[config.mk]
export PLATFORM = asap7
export DESIGN_NAME = branch_predictor_nbit
export DESIGN_NICKNAME = d
export VERILOG_FILES = /design/src/rtl/branch_predictor_nbit.sv
export SDC_FILE = /design/constraint.sdc
export NUM_CORES = 1
export LEC_CHECK = 0
export ABC_AREA = 1
export BUFFER_PORTS_ARGS = -buffer_cell BUFx2_ASAP7_75t_R
export CORE_MARGIN = 1
export CORE_UTILIZATION = 30
export CORNER = BC
export DETAILED_ROUTE_END_ITERATION = 8
export PLACE_DENSITY = 0.49
export SLEW_MARGIN = 20
export SYNTH_ARGS = -nofsm -noshare
export SYNTH_HDL_FRONTEND = slang
export SYNTH_SLANG_ARGS = --single-unit
[constraint.sdc]
# times in ps, capacitances in fF
create_clock -name clk -period 420 [get_ports clk]
set_input_delay 42 -clock clk [delete_from_list [all_inputs] [get_ports clk]]
set_output_delay 42 -clock clk [all_outputs]
set_load 1 [all_outputs]
[src/rtl/branch_predictor_nbit.sv]
// Direct-mapped BTB branch predictor with N-bit saturating counters, synchronous
// flush and saturating performance counters for resolved branches and mispredicts.
module branch_predictor_nbit #(
  parameter int DATA_WIDTH = 32,
  parameter int BTB_ROWS   = 16,
  parameter int CTR_BITS   = 2,
  parameter int PERF_WIDTH = 32
) (
  input  logic                  clk,
  input  logic                  rst,
  input  logic [DATA_WIDTH-1:0] RD,
  input  logic [DATA_WIDTH-1:0] PC_f,
  output logic                  predict_taken,
  output logic [DATA_WIDTH-1:0] branch_target,
  input  logic                  upd_valid,
  input  logic [DATA_WIDTH-1:0] upd_pc,
  input  logic                  upd_taken,
  input  logic [DATA_WIDTH-1:0] upd_target,
  input  logic                  upd_uncond,
  input  logic                  upd_mispredict,
  input  logic                  flush,
  output logic [PERF_WIDTH-1:0] perf_branches,
  output logic [PERF_WIDTH-1:0] perf_mispredicts
);

  localparam int IDX_BITS = $clog2(BTB_ROWS);
  localparam int TAG_BITS = DATA_WIDTH - IDX_BITS - 2;
  localparam logic [CTR_BITS-1:0] CTR_MAX  = '1;
  localparam logic [CTR_BITS-1:0] CTR_WEAK = CTR_BITS'(1 << (CTR_BITS - 1));
  localparam logic [6:0] OP_BRANCH = 7'b1100011;
  localparam logic [6:0] OP_JAL    = 7'b1101111;

  logic                  btb_valid  [BTB_ROWS];
  logic [TAG_BITS-1:0]   btb_tag    [BTB_ROWS];
  logic [DATA_WIDTH-1:0] btb_target [BTB_ROWS];
  logic [CTR_BITS-1:0]   btb_ctr    [BTB_ROWS];
  logic                  btb_uncond [BTB_ROWS];

  logic [IDX_BITS-1:0] f_idx, u_idx;
  logic [TAG_BITS-1:0] f_tag, u_tag;
  logic                f_is_br, f_hit;
  logic                u_en, u_hit, u_alloc, u_train;
  logic [CTR_BITS-1:0] ctr_next;

  // Fetch-side lookup reads the array directly: updates become visible only after the edge.
  assign f_idx   = PC_f[IDX_BITS+1:2];
  assign f_tag   = PC_f[DATA_WIDTH-1:IDX_BITS+2];
  assign f_is_br = (RD[6:0] == OP_BRANCH) || (RD[6:0] == OP_JAL);
  assign f_hit   = f_is_br && btb_valid[f_idx] && (btb_tag[f_idx] == f_tag);

  assign predict_taken = f_hit && (btb_uncond[f_idx] || btb_ctr[f_idx][CTR_BITS-1]);
  assign branch_target = predict_taken ? btb_target[f_idx] : PC_f;

  assign u_idx   = upd_pc[IDX_BITS+1:2];
  assign u_tag   = upd_pc[DATA_WIDTH-1:IDX_BITS+2];
  assign u_en    = upd_valid && !flush;
  assign u_hit   = btb_valid[u_idx] && (btb_tag[u_idx] == u_tag);
  assign u_train = u_en && u_hit;
  assign u_alloc = u_en && !u_hit && (upd_taken || upd_uncond);

  always_comb begin
    ctr_next = btb_ctr[u_idx];
    if (upd_taken) begin
      if (btb_ctr[u_idx] != CTR_MAX) ctr_next = btb_ctr[u_idx] + CTR_BITS'(1);
    end else begin
      if (btb_ctr[u_idx] != '0) ctr_next = btb_ctr[u_idx] - CTR_BITS'(1);
    end
  end

  always_ff @(posedge clk or posedge rst) begin
    if (rst) begin
      for (int i = 0; i < BTB_ROWS; i++) begin
        btb_valid[i] <= 1'b0;
        btb_ctr[i]   <= '0;
      end
    end else if (flush) begin
      for (int i = 0; i < BTB_ROWS; i++) btb_valid[i] <= 1'b0;
    end else if (u_alloc) begin
      btb_valid[u_idx] <= 1'b1;
      btb_ctr[u_idx]   <= CTR_WEAK;
    end else if (u_train) begin
      btb_ctr[u_idx] <= ctr_next;
    end
  end

  // Payload needs no reset: a cleared valid bit masks whatever it holds.
  always_ff @(posedge clk) begin
    if (u_alloc || u_train) begin
      if (u_alloc) btb_tag[u_idx] <= u_tag;
      if (u_alloc || upd_taken) btb_target[u_idx] <= upd_target;
      btb_uncond[u_idx] <= upd_uncond;
    end
  end

  always_ff @(posedge clk or posedge rst) begin
    if (rst) begin
      perf_branches    <= '0;
      perf_mispredicts <= '0;
    end else if (upd_valid) begin
      if (perf_branches != '1) perf_branches <= perf_branches + PERF_WIDTH'(1);
      if (upd_mispredict && perf_mispredicts != '1)
        perf_mispredicts <= perf_mispredicts + PERF_WIDTH'(1);
    end
  end

endmodule

==> impl_metrics.prom, run 1 <==
# TYPE chip_impl_metric gauge
chip_impl_info{name="outcome",value="complete, but fails checks"} 1
chip_impl_info{name="failing_checks",value="negative setup slack"} 1
chip_impl_metric{name="antenna_left",unit=""} 0
chip_impl_info{name="worstHoldStart",value="upd_target[30]"} 1
chip_impl_metric{name="critPathArrivalTime",unit="ps"} 434
chip_impl_metric{name="seq_area_frac_synth",unit=""} 0.3142
chip_impl_metric{name="power_report.internal_total",unit="uW"} 9039
chip_impl_info{name="worst_hold_path_type",value="primary input to register"} 1
chip_impl_metric{name="finalSetupViolations",unit=""} 33
chip_impl_metric{name="synthDistinctLibCells",unit=""} 43
chip_impl_metric{name="clkSinkCount",unit=""} 1056
chip_impl_metric{name="max-vdd-ir-drop",unit="uV"} 5981
chip_impl_metric{name="hold_viol_final",unit=""} 0
chip_impl_metric{name="worst_clock_skew",unit="ps"} 14.59
chip_impl_info{name="synthMostInstantiatedCell",value="AO21x1_ASAP7_75t_R"} 1
chip_impl_metric{name="die_area",unit="mm2"} 0.003607
chip_impl_metric{name="detailroute.via_count",unit=""} 78140
chip_impl_info{name="ys.flop_type",value="DFFHQNx1_ASAP7_75t_R"} 1
chip_impl_metric{name="slew_headroom",unit=""} 0.3373
chip_impl_metric{name="reg2reg_depth",unit=""} 18
chip_impl_metric{name="synthesis.area_per_instance",unit="um2"} 0.1223
chip_impl_metric{name="io-pin-count",unit=""} 232
chip_impl_metric{name="mappedNetlistArea",unit="mm2"} 0.001011
chip_impl_info{name="regToRegEndpoint",value="btb_tag[14][9]"} 1
chip_impl_metric{name="clk_path_buf_depth",unit=""} 4
chip_impl_metric{name="share_clk_of_total_power",unit=""} 0.308
chip_impl_metric{name="hold_depth",unit=""} 4
chip_impl_metric{name="p_sw",unit="uW"} 4268
chip_impl_metric{name="post_drt_wl_per_cell",unit="um"} 3.627
chip_impl_metric{name="drt_drc_violations_left",unit=""} 0
chip_impl_metric{name="viasPerCell",unit=""} 8.309
chip_impl_metric{name="drt_iter0_markers",unit=""} 1242
chip_impl_metric{name="cap_viol_max_count",unit=""} 0
chip_impl_metric{name="layout-area-overhead-vs-synth",unit="%"} 10.11
chip_impl_metric{name="detail_route.wirelength",unit="um"} 34100
chip_impl_metric{name="hpwlAfterDp",unit="um"} 22930
chip_impl_info{name="cts.root.buffer_cell",value="BUFx16f_ASAP7_75t_R"} 1
chip_impl_metric{name="core_area",unit="mm2"} 0.003351
chip_impl_info{name="synthTopCellsByCount",value="AO21x1_ASAP7_75t_R, OAI21x1_ASAP7_75t_R, NAND2x1_ASAP7_75t_R"} 1
chip_impl_info{name="synth_area_leaders",value="DFFHQNx1_ASAP7_75t_R, OAI21x1_ASAP7_75t_R, AO21x1_ASAP7_75t_R"} 1
chip_impl_metric{name="grt_overflow",unit=""} 0
chip_impl_metric{name="total_power",unit="uW"} 13310
chip_impl_metric{name="setup.reg_to_reg.worst_slack",unit="ps"} 45
chip_impl_metric{name="post_route_cells_drive_above_1_share",unit=""} 0.1661
chip_impl_metric{name="port-buffer-count",unit=""} 204
chip_impl_metric{name="upper_clock_frequency_limit",unit="MHz"} 2101
chip_impl_metric{name="post_synthesis_sequential_element_count",unit=""} 1056
chip_impl_info{name="r2r_start",value="btb_tag[6][15]"} 1
chip_impl_metric{name="preCtsSetupSlack",unit="ps"} -16.05
chip_impl_metric{name="switching_share",unit=""} 0.3207
chip_impl_info{name="worst_setup_path_end_kind",value="output pin"} 1
chip_impl_metric{name="async_reset_ff_frac",unit=""} 0.1061
chip_impl_info{name="tritoncts_clock_tree",value="done"} 1
chip_impl_metric{name="die-height",unit="um"} 60.06
chip_impl_metric{name="gr-usage-all-layers",unit=""} 0.1091
chip_impl_metric{name="gp_congestion",unit=""} 0.5924
chip_impl_metric{name="maxSlewViolCount",unit=""} 0
chip_impl_metric{name="cts-buffers-inserted",unit=""} 70
chip_impl_metric{name="grt_pass1_wl",unit="um"} 46960
chip_impl_metric{name="pwr_density_cell",unit="mW/mm2"} 11950
chip_impl_metric{name="clkLatencyLatePin",unit="ps"} 97
chip_impl_metric{name="static-leakage-power",unit="uW"} 0.6749
chip_impl_metric{name="pwr-share-seq",unit=""} 0.411
chip_impl_metric{name="critical_path_required",unit="ps"} 378
chip_impl_metric{name="timing.critical_path.fanout_max",unit=""} 69
chip_impl_info{name="synth_top_cell_by_area",value="DFFHQNx1_ASAP7_75t_R"} 1
chip_impl_info{name="start_kind",value="primary input"} 1
chip_impl_metric{name="detail_route.first_pass.iterations",unit=""} 5
chip_impl_metric{name="setup_tns",unit="ps"} -1524
chip_impl_metric{name="worst_slack",unit="ps"} -56.04
chip_impl_metric{name="share_comb_of_total_power",unit=""} 0.281
chip_impl_info{name="hold-path-endpoint",value="btb_target[11][30]"} 1
chip_impl_metric{name="grt_start_max_net_pins",unit=""} 78
chip_impl_info{name="worst-setup-path-type",value="primary input to output pin"} 1
chip_impl_info{name="setup_repair_after_global_routing_missed_its_margin",value="yes"} 1
chip_impl_metric{name="synth-warning-count",unit=""} 1
chip_impl_metric{name="grt_pass1_vias",unit=""} 67260
chip_impl_metric{name="antenna_cells",unit=""} 0
chip_impl_metric{name="final.min_clock_period",unit="ps"} 476.0
chip_impl_metric{name="start_util",unit=""} 0.3018
chip_impl_metric{name="final_net_count",unit=""} 8849
chip_impl_metric{name="layout_worst_path_cycle_share",unit=""} 1.133
chip_impl_metric{name="synth_top_area_frac",unit=""} 0.2722
chip_impl_metric{name="worst_slew_pin_slew",unit="ps"} 212.1
chip_impl_metric{name="die_width",unit="um"} 60.06
chip_impl_metric{name="number_of_core_rows",unit=""} 214
chip_impl_metric{name="synthesis.instances",unit=""} 8268
chip_impl_metric{name="nFillCells",unit=""} 15640
chip_impl_metric{name="cts.clk_slew.worst_paths",unit="ps"} 13
chip_impl_metric{name="ctsHtreeMaxLevel",unit=""} 3
[layout by cell type (no fill, tap or decap), types with 7 or more instances in the layout]
cell	Yosys	final
AO21x1_ASAP7_75t_R	1365	1364
AND2x2_ASAP7_75t_R	81	81
OR2x2_ASAP7_75t_R	9	9
INVx3_ASAP7_75t_R	1	7
OAI21x1_ASAP7_75t_R	1228	1228
AND4x1_ASAP7_75t_R	12	12
BUFx16f_ASAP7_75t_R	0	10
NOR3x1_ASAP7_75t_R	53	51
OR4x1_ASAP7_75t_R	7	7
NAND3x2_ASAP7_75t_R	1	7
OA21x2_ASAP7_75t_R	39	39
DFFASRHQNx1_ASAP7_75t_R	112	112
BUFx3_ASAP7_75t_R	144	376
NAND2x1_ASAP7_75t_R	1048	1036
NOR2x1_ASAP7_75t_R	639	613
TIEHIx1_ASAP7_75t_R	1	112
INVx1_ASAP7_75t_R	869	846
AOI21x1_ASAP7_75t_R	252	252
BUFx12_ASAP7_75t_R	0	11
NAND3x1_ASAP7_75t_R	570	564
AO32x1_ASAP7_75t_R	31	31
BUFx4f_ASAP7_75t_R	46	11
BUFx24_ASAP7_75t_R	0	70
NAND2x2_ASAP7_75t_R	36	48
BUFx6f_ASAP7_75t_R	55	286
XOR2x2_ASAP7_75t_R	73	73
BUFx2_ASAP7_75t_R	466	325
DFFHQNx1_ASAP7_75t_R	944	944
NOR2x2_ASAP7_75t_R	10	36
AND3x1_ASAP7_75t_R	102	101
INVx2_ASAP7_75t_R	8	30
[flip-flops by register name (all words and copies together), names as in the netlist]
signal / flops
btb_valid: 16
btb_tag: 416
perf_branches: 32
perf_mispredicts: 32
btb_ctr: 32
btb_target: 512
btb_uncond: 16
[final cells by class]
class / count / area [um2] / share of cell area
tie cells: 112 / 4.899 / 0.004400
flip-flops and latches: 1056 / 317.7 / 0.2854
multi-input cells: 5599 / 593.5 / 0.5331
clock inverters: 16 / 1.633 / 0.001467
inverters: 879 / 39.10 / 0.03512
well taps: 644 / 18.78 / 0.01687
clock buffers: 102 / 35.56 / 0.03194
repair buffers: 996 / 102.2 / 0.09180
[worst max-delay path, stage by stage]
cell                 delay [ps]
BUFx8_ASAP7_75t_R            17
INVx3_ASAP7_75t_R            15
BUFx24_ASAP7_75t_R           24
AO21x1_ASAP7_75t_R           36
AO21x1_ASAP7_75t_R           17
AO21x1_ASAP7_75t_R           18
AOI21x1_ASAP7_75t_R          11
BUFx6f_ASAP7_75t_R           16
OAI21x1_ASAP7_75t_R          17
BUFx3_ASAP7_75t_R            18
OA21x2_ASAP7_75t_R           16
NAND2x1_ASAP7_75t_R          11
NOR2x1_ASAP7_75t_R           11
NAND2x1_ASAP7_75t_R          10
NOR2x1_ASAP7_75t_R           11
BUFx6f_ASAP7_75t_R           16
BUFx3_ASAP7_75t_R            20
NAND3x1_ASAP7_75t_R           9
NAND2x1_ASAP7_75t_R          10
BUFx3_ASAP7_75t_R            15
[timing repair]
item                                    4_1_cts  5_1_grt
endpoints found under the hold margin       876        0
resized for setup                            35       48
pin swaps                                    20       31
endpoints found under the setup margin       33       33
setup buffers                                19       19
cloned                                        0        2
hold buffers                                132        0
[cells by family (layout without fill, tap and decap cells)]
family                 after synthesis  count (layout)  synth area share
buffers and inverters             1612            1993            0.1021
AND/OR/NAND/NOR                   2584            2584            0.2719
other                                1             112        0.00004325
AO/OA/AOI/OAI                     2937            2937            0.2994
flip-flops                        1056            1056            0.3142
XOR/XNOR                            78              78           0.01240
[power by group through the flow]
stage                     Sequential, uW  Combinational (uW)  Clock [uW]
after global routing                5510                3900        4230
after floorplan                     5510                3140           0
final                               5470                3740        4100
after detailed placement            5590                3640           0
after CTS                           5470                3710        4110
after global placement              5580                3610           0
[metal layers]
metal / share of wire / GRT usage / vias to the layer above / routed length [um]
M1: - / - / 27820 / -
M2: 0.39 / 0.2600 / 45340 / 13440
M5: 0.027 / 0.01974 / 6 / 926
M4: 0.085 / 0.02136 / 428 / 2893
M7: 0.00041 / 0 / - / 14
M6: 0 / 0 / 4 / 0
M3: 0.49 / 0.2278 / 4536 / 16830
[worst max-delay path by stage]
stage,depth (start not counted),slack (ps),end,from
final,20,-56,branch_target[16],PC_f[2]
after global routing,17,-32,branch_target[17],btb_tag[0][12]
after global placement,18,-16,branch_target[24],PC_f[3]
after floorplan,18,43,branch_target[11],PC_f[2]
after detailed placement,16,-16,branch_target[24],PC_f[2]
after CTS,17,-28,branch_target[5],btb_tag[4][7]
[through the flow]
step	hold slack [ps]	instance area (um2)	utilization	instances
2_1_floorplan	34.85	1016	-	8379
3_3_place_gp	36.60	1059	0.3160	9114
3_5_place_dp	36.98	1059	0.3160	9114
4_1_cts	0.004066	1109	0.3310	9383
5_1_grt	8.599	1113	0.3323	9404
6_report	12.65	1113	0.3323	9404
Power figures use the tool's default switching activity.
==> inputs of run 2 (changes only) <==
--- a/config.mk
+++ b/config.mk
@@ -7,11 +7,12 @@
 export LEC_CHECK = 0
 export ABC_AREA = 1
 export BUFFER_PORTS_ARGS = -buffer_cell BUFx2_ASAP7_75t_R
-export CORE_MARGIN = 1
 export CORE_UTILIZATION = 30
 export CORNER = BC
 export DETAILED_ROUTE_END_ITERATION = 8
 export PLACE_DENSITY = 0.49
+export RECOVER_POWER = 100
+export SKIP_LAST_GASP = 1
 export SLEW_MARGIN = 20
 export SYNTH_ARGS = -nofsm -noshare
 export SYNTH_HDL_FRONTEND = slang
==> run 2 against run 1 <==
Compared with the run above: the run ends with max-capacitance violations, max-slew violations, negative setup slack unresolved; worst setup slack better by 9.9 ps; global-route usage about the same; power down 0.25%; combinational power about the same; register-to-register slack worse by 38 ps; sequential power about the same; worst hold slack better by 1.6 ps; sequential share of layout area up 0.28 points.
==> impl_metrics.prom, run 2 (synthesis results as in run 1) <==
# TYPE chip_impl_metric gauge
chip_impl_info{name="outcome",value="complete, but fails checks"} 1
chip_impl_metric{name="grt.m3_usage",unit=""} 0.2274
chip_impl_info{name="grt-busiest-layer",value="M2"} 1
chip_impl_metric{name="ctsHtreeMaxLevel",unit=""} 3
chip_impl_metric{name="number_of_core_rows",unit=""} 214
chip_impl_metric{name="drt_iter0_markers",unit=""} 1276
chip_impl_metric{name="finalSetupViolations",unit=""} 33
chip_impl_metric{name="max-vdd-ir-drop",unit="uV"} 5943
chip_impl_metric{name="clkSinkCount",unit=""} 1056
chip_impl_info{name="worst-setup-path-type",value="primary input to output pin"} 1
chip_impl_metric{name="grt_overflow",unit=""} 0
chip_impl_metric{name="slew_headroom",unit=""} -0.1749
chip_impl_metric{name="worst_slack",unit="ps"} -46.11
chip_impl_metric{name="post-place-cells",unit=""} 9114
chip_impl_metric{name="io-pin-count",unit=""} 232
chip_impl_metric{name="maxSlewViolCount",unit=""} 57
chip_impl_metric{name="hold_viol_final",unit=""} 0
chip_impl_metric{name="start_util",unit=""} 0.3018
chip_impl_metric{name="die-height",unit="um"} 60.06
chip_impl_metric{name="core_area",unit="mm2"} 0.003351
chip_impl_info{name="setup_repair_after_global_routing_missed_its_margin",value="yes"} 1
chip_impl_metric{name="final.min_clock_period",unit="ps"} 466.1
chip_impl_metric{name="grt_pass1_wl",unit="um"} 46960
chip_impl_metric{name="groute.layer.m4.usage",unit=""} 0.02139
chip_impl_metric{name="hpwlAfterDp",unit="um"} 22930
chip_impl_metric{name="final_net_count",unit=""} 8848
chip_impl_metric{name="critical_path_required",unit="ps"} 378
chip_impl_metric{name="preCtsSetupSlack",unit="ps"} -16.05
chip_impl_metric{name="viasPerCell",unit=""} 8.285
chip_impl_metric{name="grt_start_max_net_pins",unit=""} 78
chip_impl_metric{name="final_core_util",unit=""} 0.3291
chip_impl_metric{name="use_m2",unit=""} 0.2599
chip_impl_info{name="largest_registers",value="btb_target x512, btb_tag x416"} 1
chip_impl_metric{name="clk_path_buf_depth",unit=""} 4
chip_impl_metric{name="static-leakage-power",unit="uW"} 0.6524
chip_impl_metric{name="detail_route.wirelength",unit="um"} 34100
chip_impl_metric{name="layout_worst_path_cycle_share",unit=""} 1.110
chip_impl_metric{name="cts-buffers-inserted",unit=""} 70
chip_impl_metric{name="post_route_cells_drive_above_1_share",unit=""} 0.1633
chip_impl_metric{name="critPathArrivalTime",unit="ps"} 424
chip_impl_info{name="largest-register",value="btb_target"} 1
chip_impl_metric{name="detail_route.first_pass.iterations",unit=""} 4
chip_impl_metric{name="die_width",unit="um"} 60.06
chip_impl_info{name="cts.root.buffer_cell",value="BUFx16f_ASAP7_75t_R"} 1
chip_impl_info{name="tritoncts_clock_tree",value="done"} 1
chip_impl_metric{name="gp_congestion",unit=""} 0.5924
chip_impl_info{name="failing_checks",value="max-capacitance violations, max-slew violations, negative setup slack"} 1
chip_impl_metric{name="gr-usage-all-layers",unit=""} 0.1091
chip_impl_metric{name="clkLatencyLatePin",unit="ps"} 96
chip_impl_metric{name="drt_drc_violations_left",unit=""} 0
chip_impl_metric{name="layout-area-overhead-vs-synth",unit="%"} 9.038
chip_impl_metric{name="worst_clock_skew",unit="ps"} 14.58
chip_impl_info{name="layout_common_cells",value="AO21x1_ASAP7_75t_R, OAI21x1_ASAP7_75t_R, NAND2x1_ASAP7_75t_R"} 1
chip_impl_metric{name="detailroute.via_count",unit=""} 77910
chip_impl_metric{name="cap_viol_max_count",unit=""} 1
chip_impl_metric{name="finalInstanceArea",unit="mm2"} 0.001103
chip_impl_metric{name="post_drt_wl_per_cell",unit="um"} 3.627
chip_impl_metric{name="port-buffer-count",unit=""} 204
chip_impl_info{name="worst_setup_path_end_kind",value="output pin"} 1
chip_impl_metric{name="die_area",unit="mm2"} 0.003607
chip_impl_metric{name="antenna_left",unit=""} 0
chip_impl_metric{name="worst_slew_pin_slew",unit="ps"} 376.0
chip_impl_metric{name="antenna_cells",unit=""} 0
chip_impl_metric{name="upper_clock_frequency_limit",unit="MHz"} 2145
chip_impl_metric{name="cts.clk_slew.worst_paths",unit="ps"} 14
chip_impl_metric{name="nFillCells",unit=""} 15740
chip_impl_metric{name="number_of_standard_cells_in_the_layout_taps_in_and_fillers_out",unit=""} 9403
chip_impl_metric{name="largest_register_ff_count",unit=""} 512
chip_impl_metric{name="timing.critical_path.fanout_max",unit=""} 69
chip_impl_metric{name="post_dp_cell_area",unit="mm2"} 0.001059
chip_impl_info{name="worst_hold_path_type",value="primary input to register"} 1
chip_impl_info{name="start_kind",value="primary input"} 1
chip_impl_info{name="layout.cells.most_common",value="AO21x1_ASAP7_75t_R"} 1
chip_impl_metric{name="pwr_density_cell",unit="mW/mm2"} 12040
chip_impl_metric{name="grt_pass1_vias",unit=""} 67260
## run 2: changes by cell type in the layout (fill, tap and decap cells not counted), moves of 2 or more
cell / previous run / this run
INVx1_ASAP7_75t_R: 846 / 848
NOR2x2_ASAP7_75t_R: 36 / 34
NOR2x1_ASAP7_75t_R: 613 / 615
NAND2x2_ASAP7_75t_R: 48 / 31
BUFx6f_ASAP7_75t_R: 286 / 178
NAND2x1_ASAP7_75t_R: 1036 / 1053
BUFx3_ASAP7_75t_R: 376 / 302
BUFx2_ASAP7_75t_R: 325 / 506
## run 2: area by class of cell
class                   count  area, um2  area share
well taps                 644      18.78     0.01703
clock inverters            16      1.633    0.001481
inverters                 879      39.06     0.03542
repair buffers            995      92.86     0.08421
multi-input cells        5599      592.2      0.5370
clock buffers             102      35.56     0.03225
flip-flops and latches   1056      317.7      0.2881
tie cells                 112      4.899    0.004443
## run 2: through the flow
step / hold WS [ps] / setup TNS, ps / power [uW]
after global routing: 8.926 / -901.3 / 13610
after CTS: 0.004066 / -781.7 / 13300
final: 14.20 / -1159 / 13270
after global placement: 36.60 / -2972 / 9195
after detailed placement: 36.98 / -3479 / 9227
after floorplan: 34.85 / 0 / 8646
## run 2: worst paths after layout
path	from	end	slack, ps	cells after the start
max reg2reg	btb_tag[12][9]	btb_tag[8][22]	8	19
max in group asynchronous	rst	btb_valid[11]	198	5
min	upd_target[30]	btb_target[11][30]	14	4
min reg2reg	btb_uncond[11]	btb_uncond[11]	38	1
min in group asynchronous	rst	btb_ctr[24]	68	4
max	PC_f[2]	branch_target[17]	-46	20
## run 2: power by group
| group | leakage, uW | internal (uW) | total, uW | switching (uW) |
|---|---|---|---|---|
| Sequential | 0.160 | 4910 | 5470 | 562 |
| Clock | 0.0374 | 2530 | 4090 | 1560 |
| Combinational | 0.455 | 1570 | 3710 | 2140 |
## run 2: what timing repair did
action | in CTS | in global routing
setup buffers | 19 | 18
setup endpoints to repair | 33 | 33
hold endpoints to repair | 876 | 0
gates resized for setup | 30 | 51
hold buffers | 132 | 0
cloned | 0 | 2
pin swaps | 20 | 30
## run 2: layer usage
metal,share of wire,routed length (um)
M7,0,0
M6,0,0
M5,0.027,927
M4,0.084,2851
M3,0.49,16860
M2,0.39,13470
## run 2: critical path, cell delays in order
cell,delay (ps)
BUFx8_ASAP7_75t_R,16
INVx3_ASAP7_75t_R,15
BUFx24_ASAP7_75t_R,24
AO21x1_ASAP7_75t_R,34
AO21x1_ASAP7_75t_R,16
AO21x1_ASAP7_75t_R,18
AOI21x1_ASAP7_75t_R,11
BUFx6f_ASAP7_75t_R,16
OAI21x1_ASAP7_75t_R,17
BUFx3_ASAP7_75t_R,18
OA21x2_ASAP7_75t_R,15
NAND2x1_ASAP7_75t_R,11
NOR2x1_ASAP7_75t_R,11
NAND2x1_ASAP7_75t_R,10
NOR2x1_ASAP7_75t_R,11
BUFx6f_ASAP7_75t_R,16
BUFx6f_ASAP7_75t_R,20
NAND3x2_ASAP7_75t_R,10
NAND2x1_ASAP7_75t_R,11
BUFx3_ASAP7_75t_R,15
==> inputs of run 3 (changes only) <==
==> constraint.sdc (replaced) <==
# times in ps, capacitances in fF
create_clock -name clk -period 553 [get_ports clk]
set_input_delay 55.3 -clock clk [delete_from_list [all_inputs] [get_ports clk]]
set_output_delay 55.3 -clock clk [all_outputs]
set_load 1 [all_outputs]
==> run 3 against run 2 <==
Compared with the run above: the flow now finishes without violations; final cell count shrank 4.3%; count of clock-buffer cells in the layout rose by 1; routed wire length down 1.7%; flip-flop and latch count did not move; non-clock buffer count shrank 410; die area did not move; critical path type is now primary input to register; largest cell class unchanged.
==> impl_metrics.prom, run 3 (synthesis results as in run 1) <==
# TYPE chip_impl_metric gauge
chip_impl_metric{name="cap_viol_max_count",unit=""} 0
chip_impl_metric{name="io-pin-count",unit=""} 232
chip_impl_info{name="regToRegEndpoint",value="btb_target[13][17]"} 1
chip_impl_metric{name="clk_path_buf_depth",unit=""} 4
chip_impl_info{name="setup.worst_path.start",value="upd_pc[2]"} 1
chip_impl_metric{name="worst_slew_pin_slew",unit="ps"} 293.2
chip_impl_metric{name="detail_route.wirelength",unit="um"} 33520
chip_impl_metric{name="die_width",unit="um"} 60.06
chip_impl_metric{name="sequential_cell_area",unit="um2"} 317.7
chip_impl_info{name="worst-setup-path-type",value="primary input to register"} 1
chip_impl_metric{name="cts.clk_slew.worst_paths",unit="ps"} 13
chip_impl_info{name="grt-busiest-layer",value="M2"} 1
chip_impl_info{name="tritoncts_clock_tree",value="done"} 1
chip_impl_info{name="r2r_start",value="btb_tag[4][14]"} 1
chip_impl_metric{name="gr-usage-all-layers",unit=""} 0.1074
chip_impl_metric{name="number_of_core_rows",unit=""} 214
chip_impl_metric{name="hpwlAfterDp",unit="um"} 21220
chip_impl_metric{name="drt_drc_violations_left",unit=""} 0
chip_impl_metric{name="critPathArrivalTime",unit="ps"} 616
chip_impl_metric{name="use_m2",unit=""} 0.2552
chip_impl_metric{name="grt_pass1_vias",unit=""} 66070
chip_impl_metric{name="static-leakage-power",unit="uW"} 0.6111
chip_impl_metric{name="setup_tns",unit="ps"} 0
chip_impl_metric{name="cts-buffers-inserted",unit=""} 71
chip_impl_metric{name="max-vdd-ir-drop",unit="uV"} 3494
chip_impl_metric{name="clkSinkCount",unit=""} 1056
chip_impl_info{name="start_kind",value="primary input"} 1
chip_impl_info{name="largest_registers",value="btb_target x512, btb_tag x416"} 1
chip_impl_info{name="layout.cells.most_common",value="AO21x1_ASAP7_75t_R"} 1
chip_impl_info{name="critical-path-slowest-cell",value="NAND2x2_ASAP7_75t_R"} 1
chip_impl_metric{name="detail_route.first_pass.iterations",unit=""} 5
chip_impl_info{name="library_cell_appearing_most_often_on_the_critical_path",value="NAND2x1_ASAP7_75t_R"} 1
chip_impl_metric{name="grt_start_max_net_pins",unit=""} 119
chip_impl_metric{name="critical_path_required",unit="ps"} 628
chip_impl_metric{name="grt_overflow",unit=""} 0
chip_impl_metric{name="groute.layer.m4.usage",unit=""} 0.02897
chip_impl_info{name="cell_chain_of_the_critical_path",value="BUFx6f -> INVx2 -> NAND2x2 -> NOR2x1 -> NOR2x1 -> NAND2x1 -> NAND2x1 -> NOR2x1 -> NAND2x1 -> NAND2x1 -> NOR2x1 -> NAND2x1 -> NOR2x1 -> INVx1 -> NOR2x1 -> NAND2x1 -> OAI21x1 -> BUFx2 -> BUFx2 -> BUFx2 -> OAI21x1 -> NAND2x1"} 1
chip_impl_metric{name="multiInputGateArea",unit="um2"} 590.5
chip_impl_metric{name="hold_viol_final",unit=""} 0
chip_impl_metric{name="worst_clock_skew",unit="ps"} 13.96
chip_impl_metric{name="ctsHtreeMaxLevel",unit=""} 3
chip_impl_metric{name="upper_clock_frequency_limit",unit="MHz"} 1850
chip_impl_metric{name="largest_register_ff_count",unit=""} 512
chip_impl_info{name="largest-register",value="btb_target"} 1
chip_impl_metric{name="port-buffer-count",unit=""} 204
chip_impl_metric{name="die_area",unit="mm2"} 0.003607
chip_impl_metric{name="layout_worst_path_cycle_share",unit=""} 0.9774
chip_impl_info{name="layout_common_cells",value="AO21x1_ASAP7_75t_R, OAI21x1_ASAP7_75t_R, NAND2x1_ASAP7_75t_R"} 1
chip_impl_info{name="outcome",value="finished, final reports clean"} 1
chip_impl_metric{name="final.min_clock_period",unit="ps"} 540.5
chip_impl_metric{name="routed-wl-m3",unit="um"} 16220
chip_impl_metric{name="clkLatencyLatePin",unit="ps"} 97
chip_impl_info{name="setup_repair_after_global_routing_missed_its_margin",value="no"} 1
chip_impl_metric{name="drt_iter0_markers",unit=""} 1077
chip_impl_metric{name="whs",unit="ps"} 14.58
chip_impl_metric{name="crit_path_max_incr_delay",unit="ps"} 78
chip_impl_metric{name="postCtsSetupRepairBufs",unit=""} 0
chip_impl_metric{name="reg2reg_depth",unit=""} 20
chip_impl_metric{name="m4_routed_wirelength",unit="um"} 3258
chip_impl_metric{name="die-height",unit="um"} 60.06
chip_impl_metric{name="nFillCells",unit=""} 15440
chip_impl_info{name="crit_path_end",value="btb_target[13][17]"} 1
chip_impl_info{name="worst_setup_path_end_kind",value="register"} 1
chip_impl_metric{name="setup.reg_to_reg.worst_slack",unit="ps"} 124
chip_impl_metric{name="grt_pass1_wl",unit="um"} 46160
chip_impl_metric{name="pwr_density_cell",unit="mW/mm2"} 9386
chip_impl_metric{name="total_power",unit="uW"} 9961
chip_impl_metric{name="route.layer.m2.wl",unit="um"} 13190
chip_impl_metric{name="post_route_cells_drive_above_1_share",unit=""} 0.1195
chip_impl_metric{name="post_drt_wl_per_cell",unit="um"} 3.726
chip_impl_metric{name="viasPerCell",unit=""} 8.469
chip_impl_metric{name="gp_congestion",unit=""} 0.5868
chip_impl_metric{name="slew_headroom",unit=""} 0.08376
chip_impl_metric{name="timing.critical_path.fanout_max",unit=""} 33
chip_impl_metric{name="core_area",unit="mm2"} 0.003351
chip_impl_metric{name="finalSetupViolations",unit=""} 0
chip_impl_info{name="worst_hold_path_type",value="primary input to register"} 1
chip_impl_metric{name="detailroute.via_count",unit=""} 76190
chip_impl_metric{name="layout-area-overhead-vs-synth",unit="%"} 4.940
chip_impl_metric{name="grt.m3_usage",unit=""} 0.2199
chip_impl_metric{name="final_net_count",unit=""} 8439
chip_impl_metric{name="antenna_cells",unit=""} 0
chip_impl_metric{name="start_util",unit=""} 0.3018
chip_impl_info{name="cts.root.buffer_cell",value="BUFx16f_ASAP7_75t_R"} 1
chip_impl_metric{name="maxSlewViolCount",unit=""} 0
chip_impl_metric{name="antenna_left",unit=""} 0
==> run 3: timing repair <==
action                    CTS  global route
hold buffers               49             0
hold endpoints to repair  383             0
resized for setup           0             0
==> run 3: worst min-delay path by stage <==
stage,startpoint,endpoint,slack (ps),cells past startpoint
6_report,upd_target[30],btb_target[8][30],15,3
5_1_grt,upd_target[14],btb_target[12][14],8,3
4_1_cts,upd_target[14],btb_target[11][14],0.1,3
3_5_place_dp,btb_uncond[14],btb_uncond[14],37,1
3_3_place_gp,btb_uncond[14],btb_uncond[14],36,1
2_1_floorplan,btb_uncond[2],btb_uncond[2],35,1
==> run 3: power by group <==
part	switching (uW)	total, uW	leakage (uW)	internal [uW]
logic	1590	2710	0.414	1120
registers	421	4150	0.160	3730
clock network	1190	3100	0.0372	1910
==> run 3: area by class of cell <==
class                      count  share of cell area
multi-input combinational   5599              0.5565
sequential                  1056              0.2994
timing repair buffer         585             0.05013
inverter                     879             0.03670
clock buffer                 103             0.03330
tap                          644             0.01770
tie                          112            0.004616
clock inverter                19            0.001690
==> run 3: routing by layer <==
metal | part of all wire | vias to the layer above
M7 | 0 | -
M6 | 0.00039 | 0
M5 | 0.025 | 4
M4 | 0.097 | 416
M3 | 0.48 | 4669
M2 | 0.39 | 44090
M1 | - | 27010
==> run 3: stage by stage <==
stage / std cells / worst slack (ps) / util / area [um2]
after floorplan: 8379 / 149.2 / - / 1016
after global placement: 8821 / 33.20 / 0.3052 / 1023
after detailed placement: 8821 / 35.34 / 0.3052 / 1023
after CTS: 8992 / 41.56 / 0.3174 / 1064
after global routing: 8997 / 8.953 / 0.3167 / 1061
final: 8997 / 12.49 / 0.3167 / 1061
==> run 3: critical path: cells and delay by family <==
family                 cells  cell delay (ps)
AND/OR/NAND/NOR           14              247
buffers and inverters      6              217
AO/OA/AOI/OAI              2               43
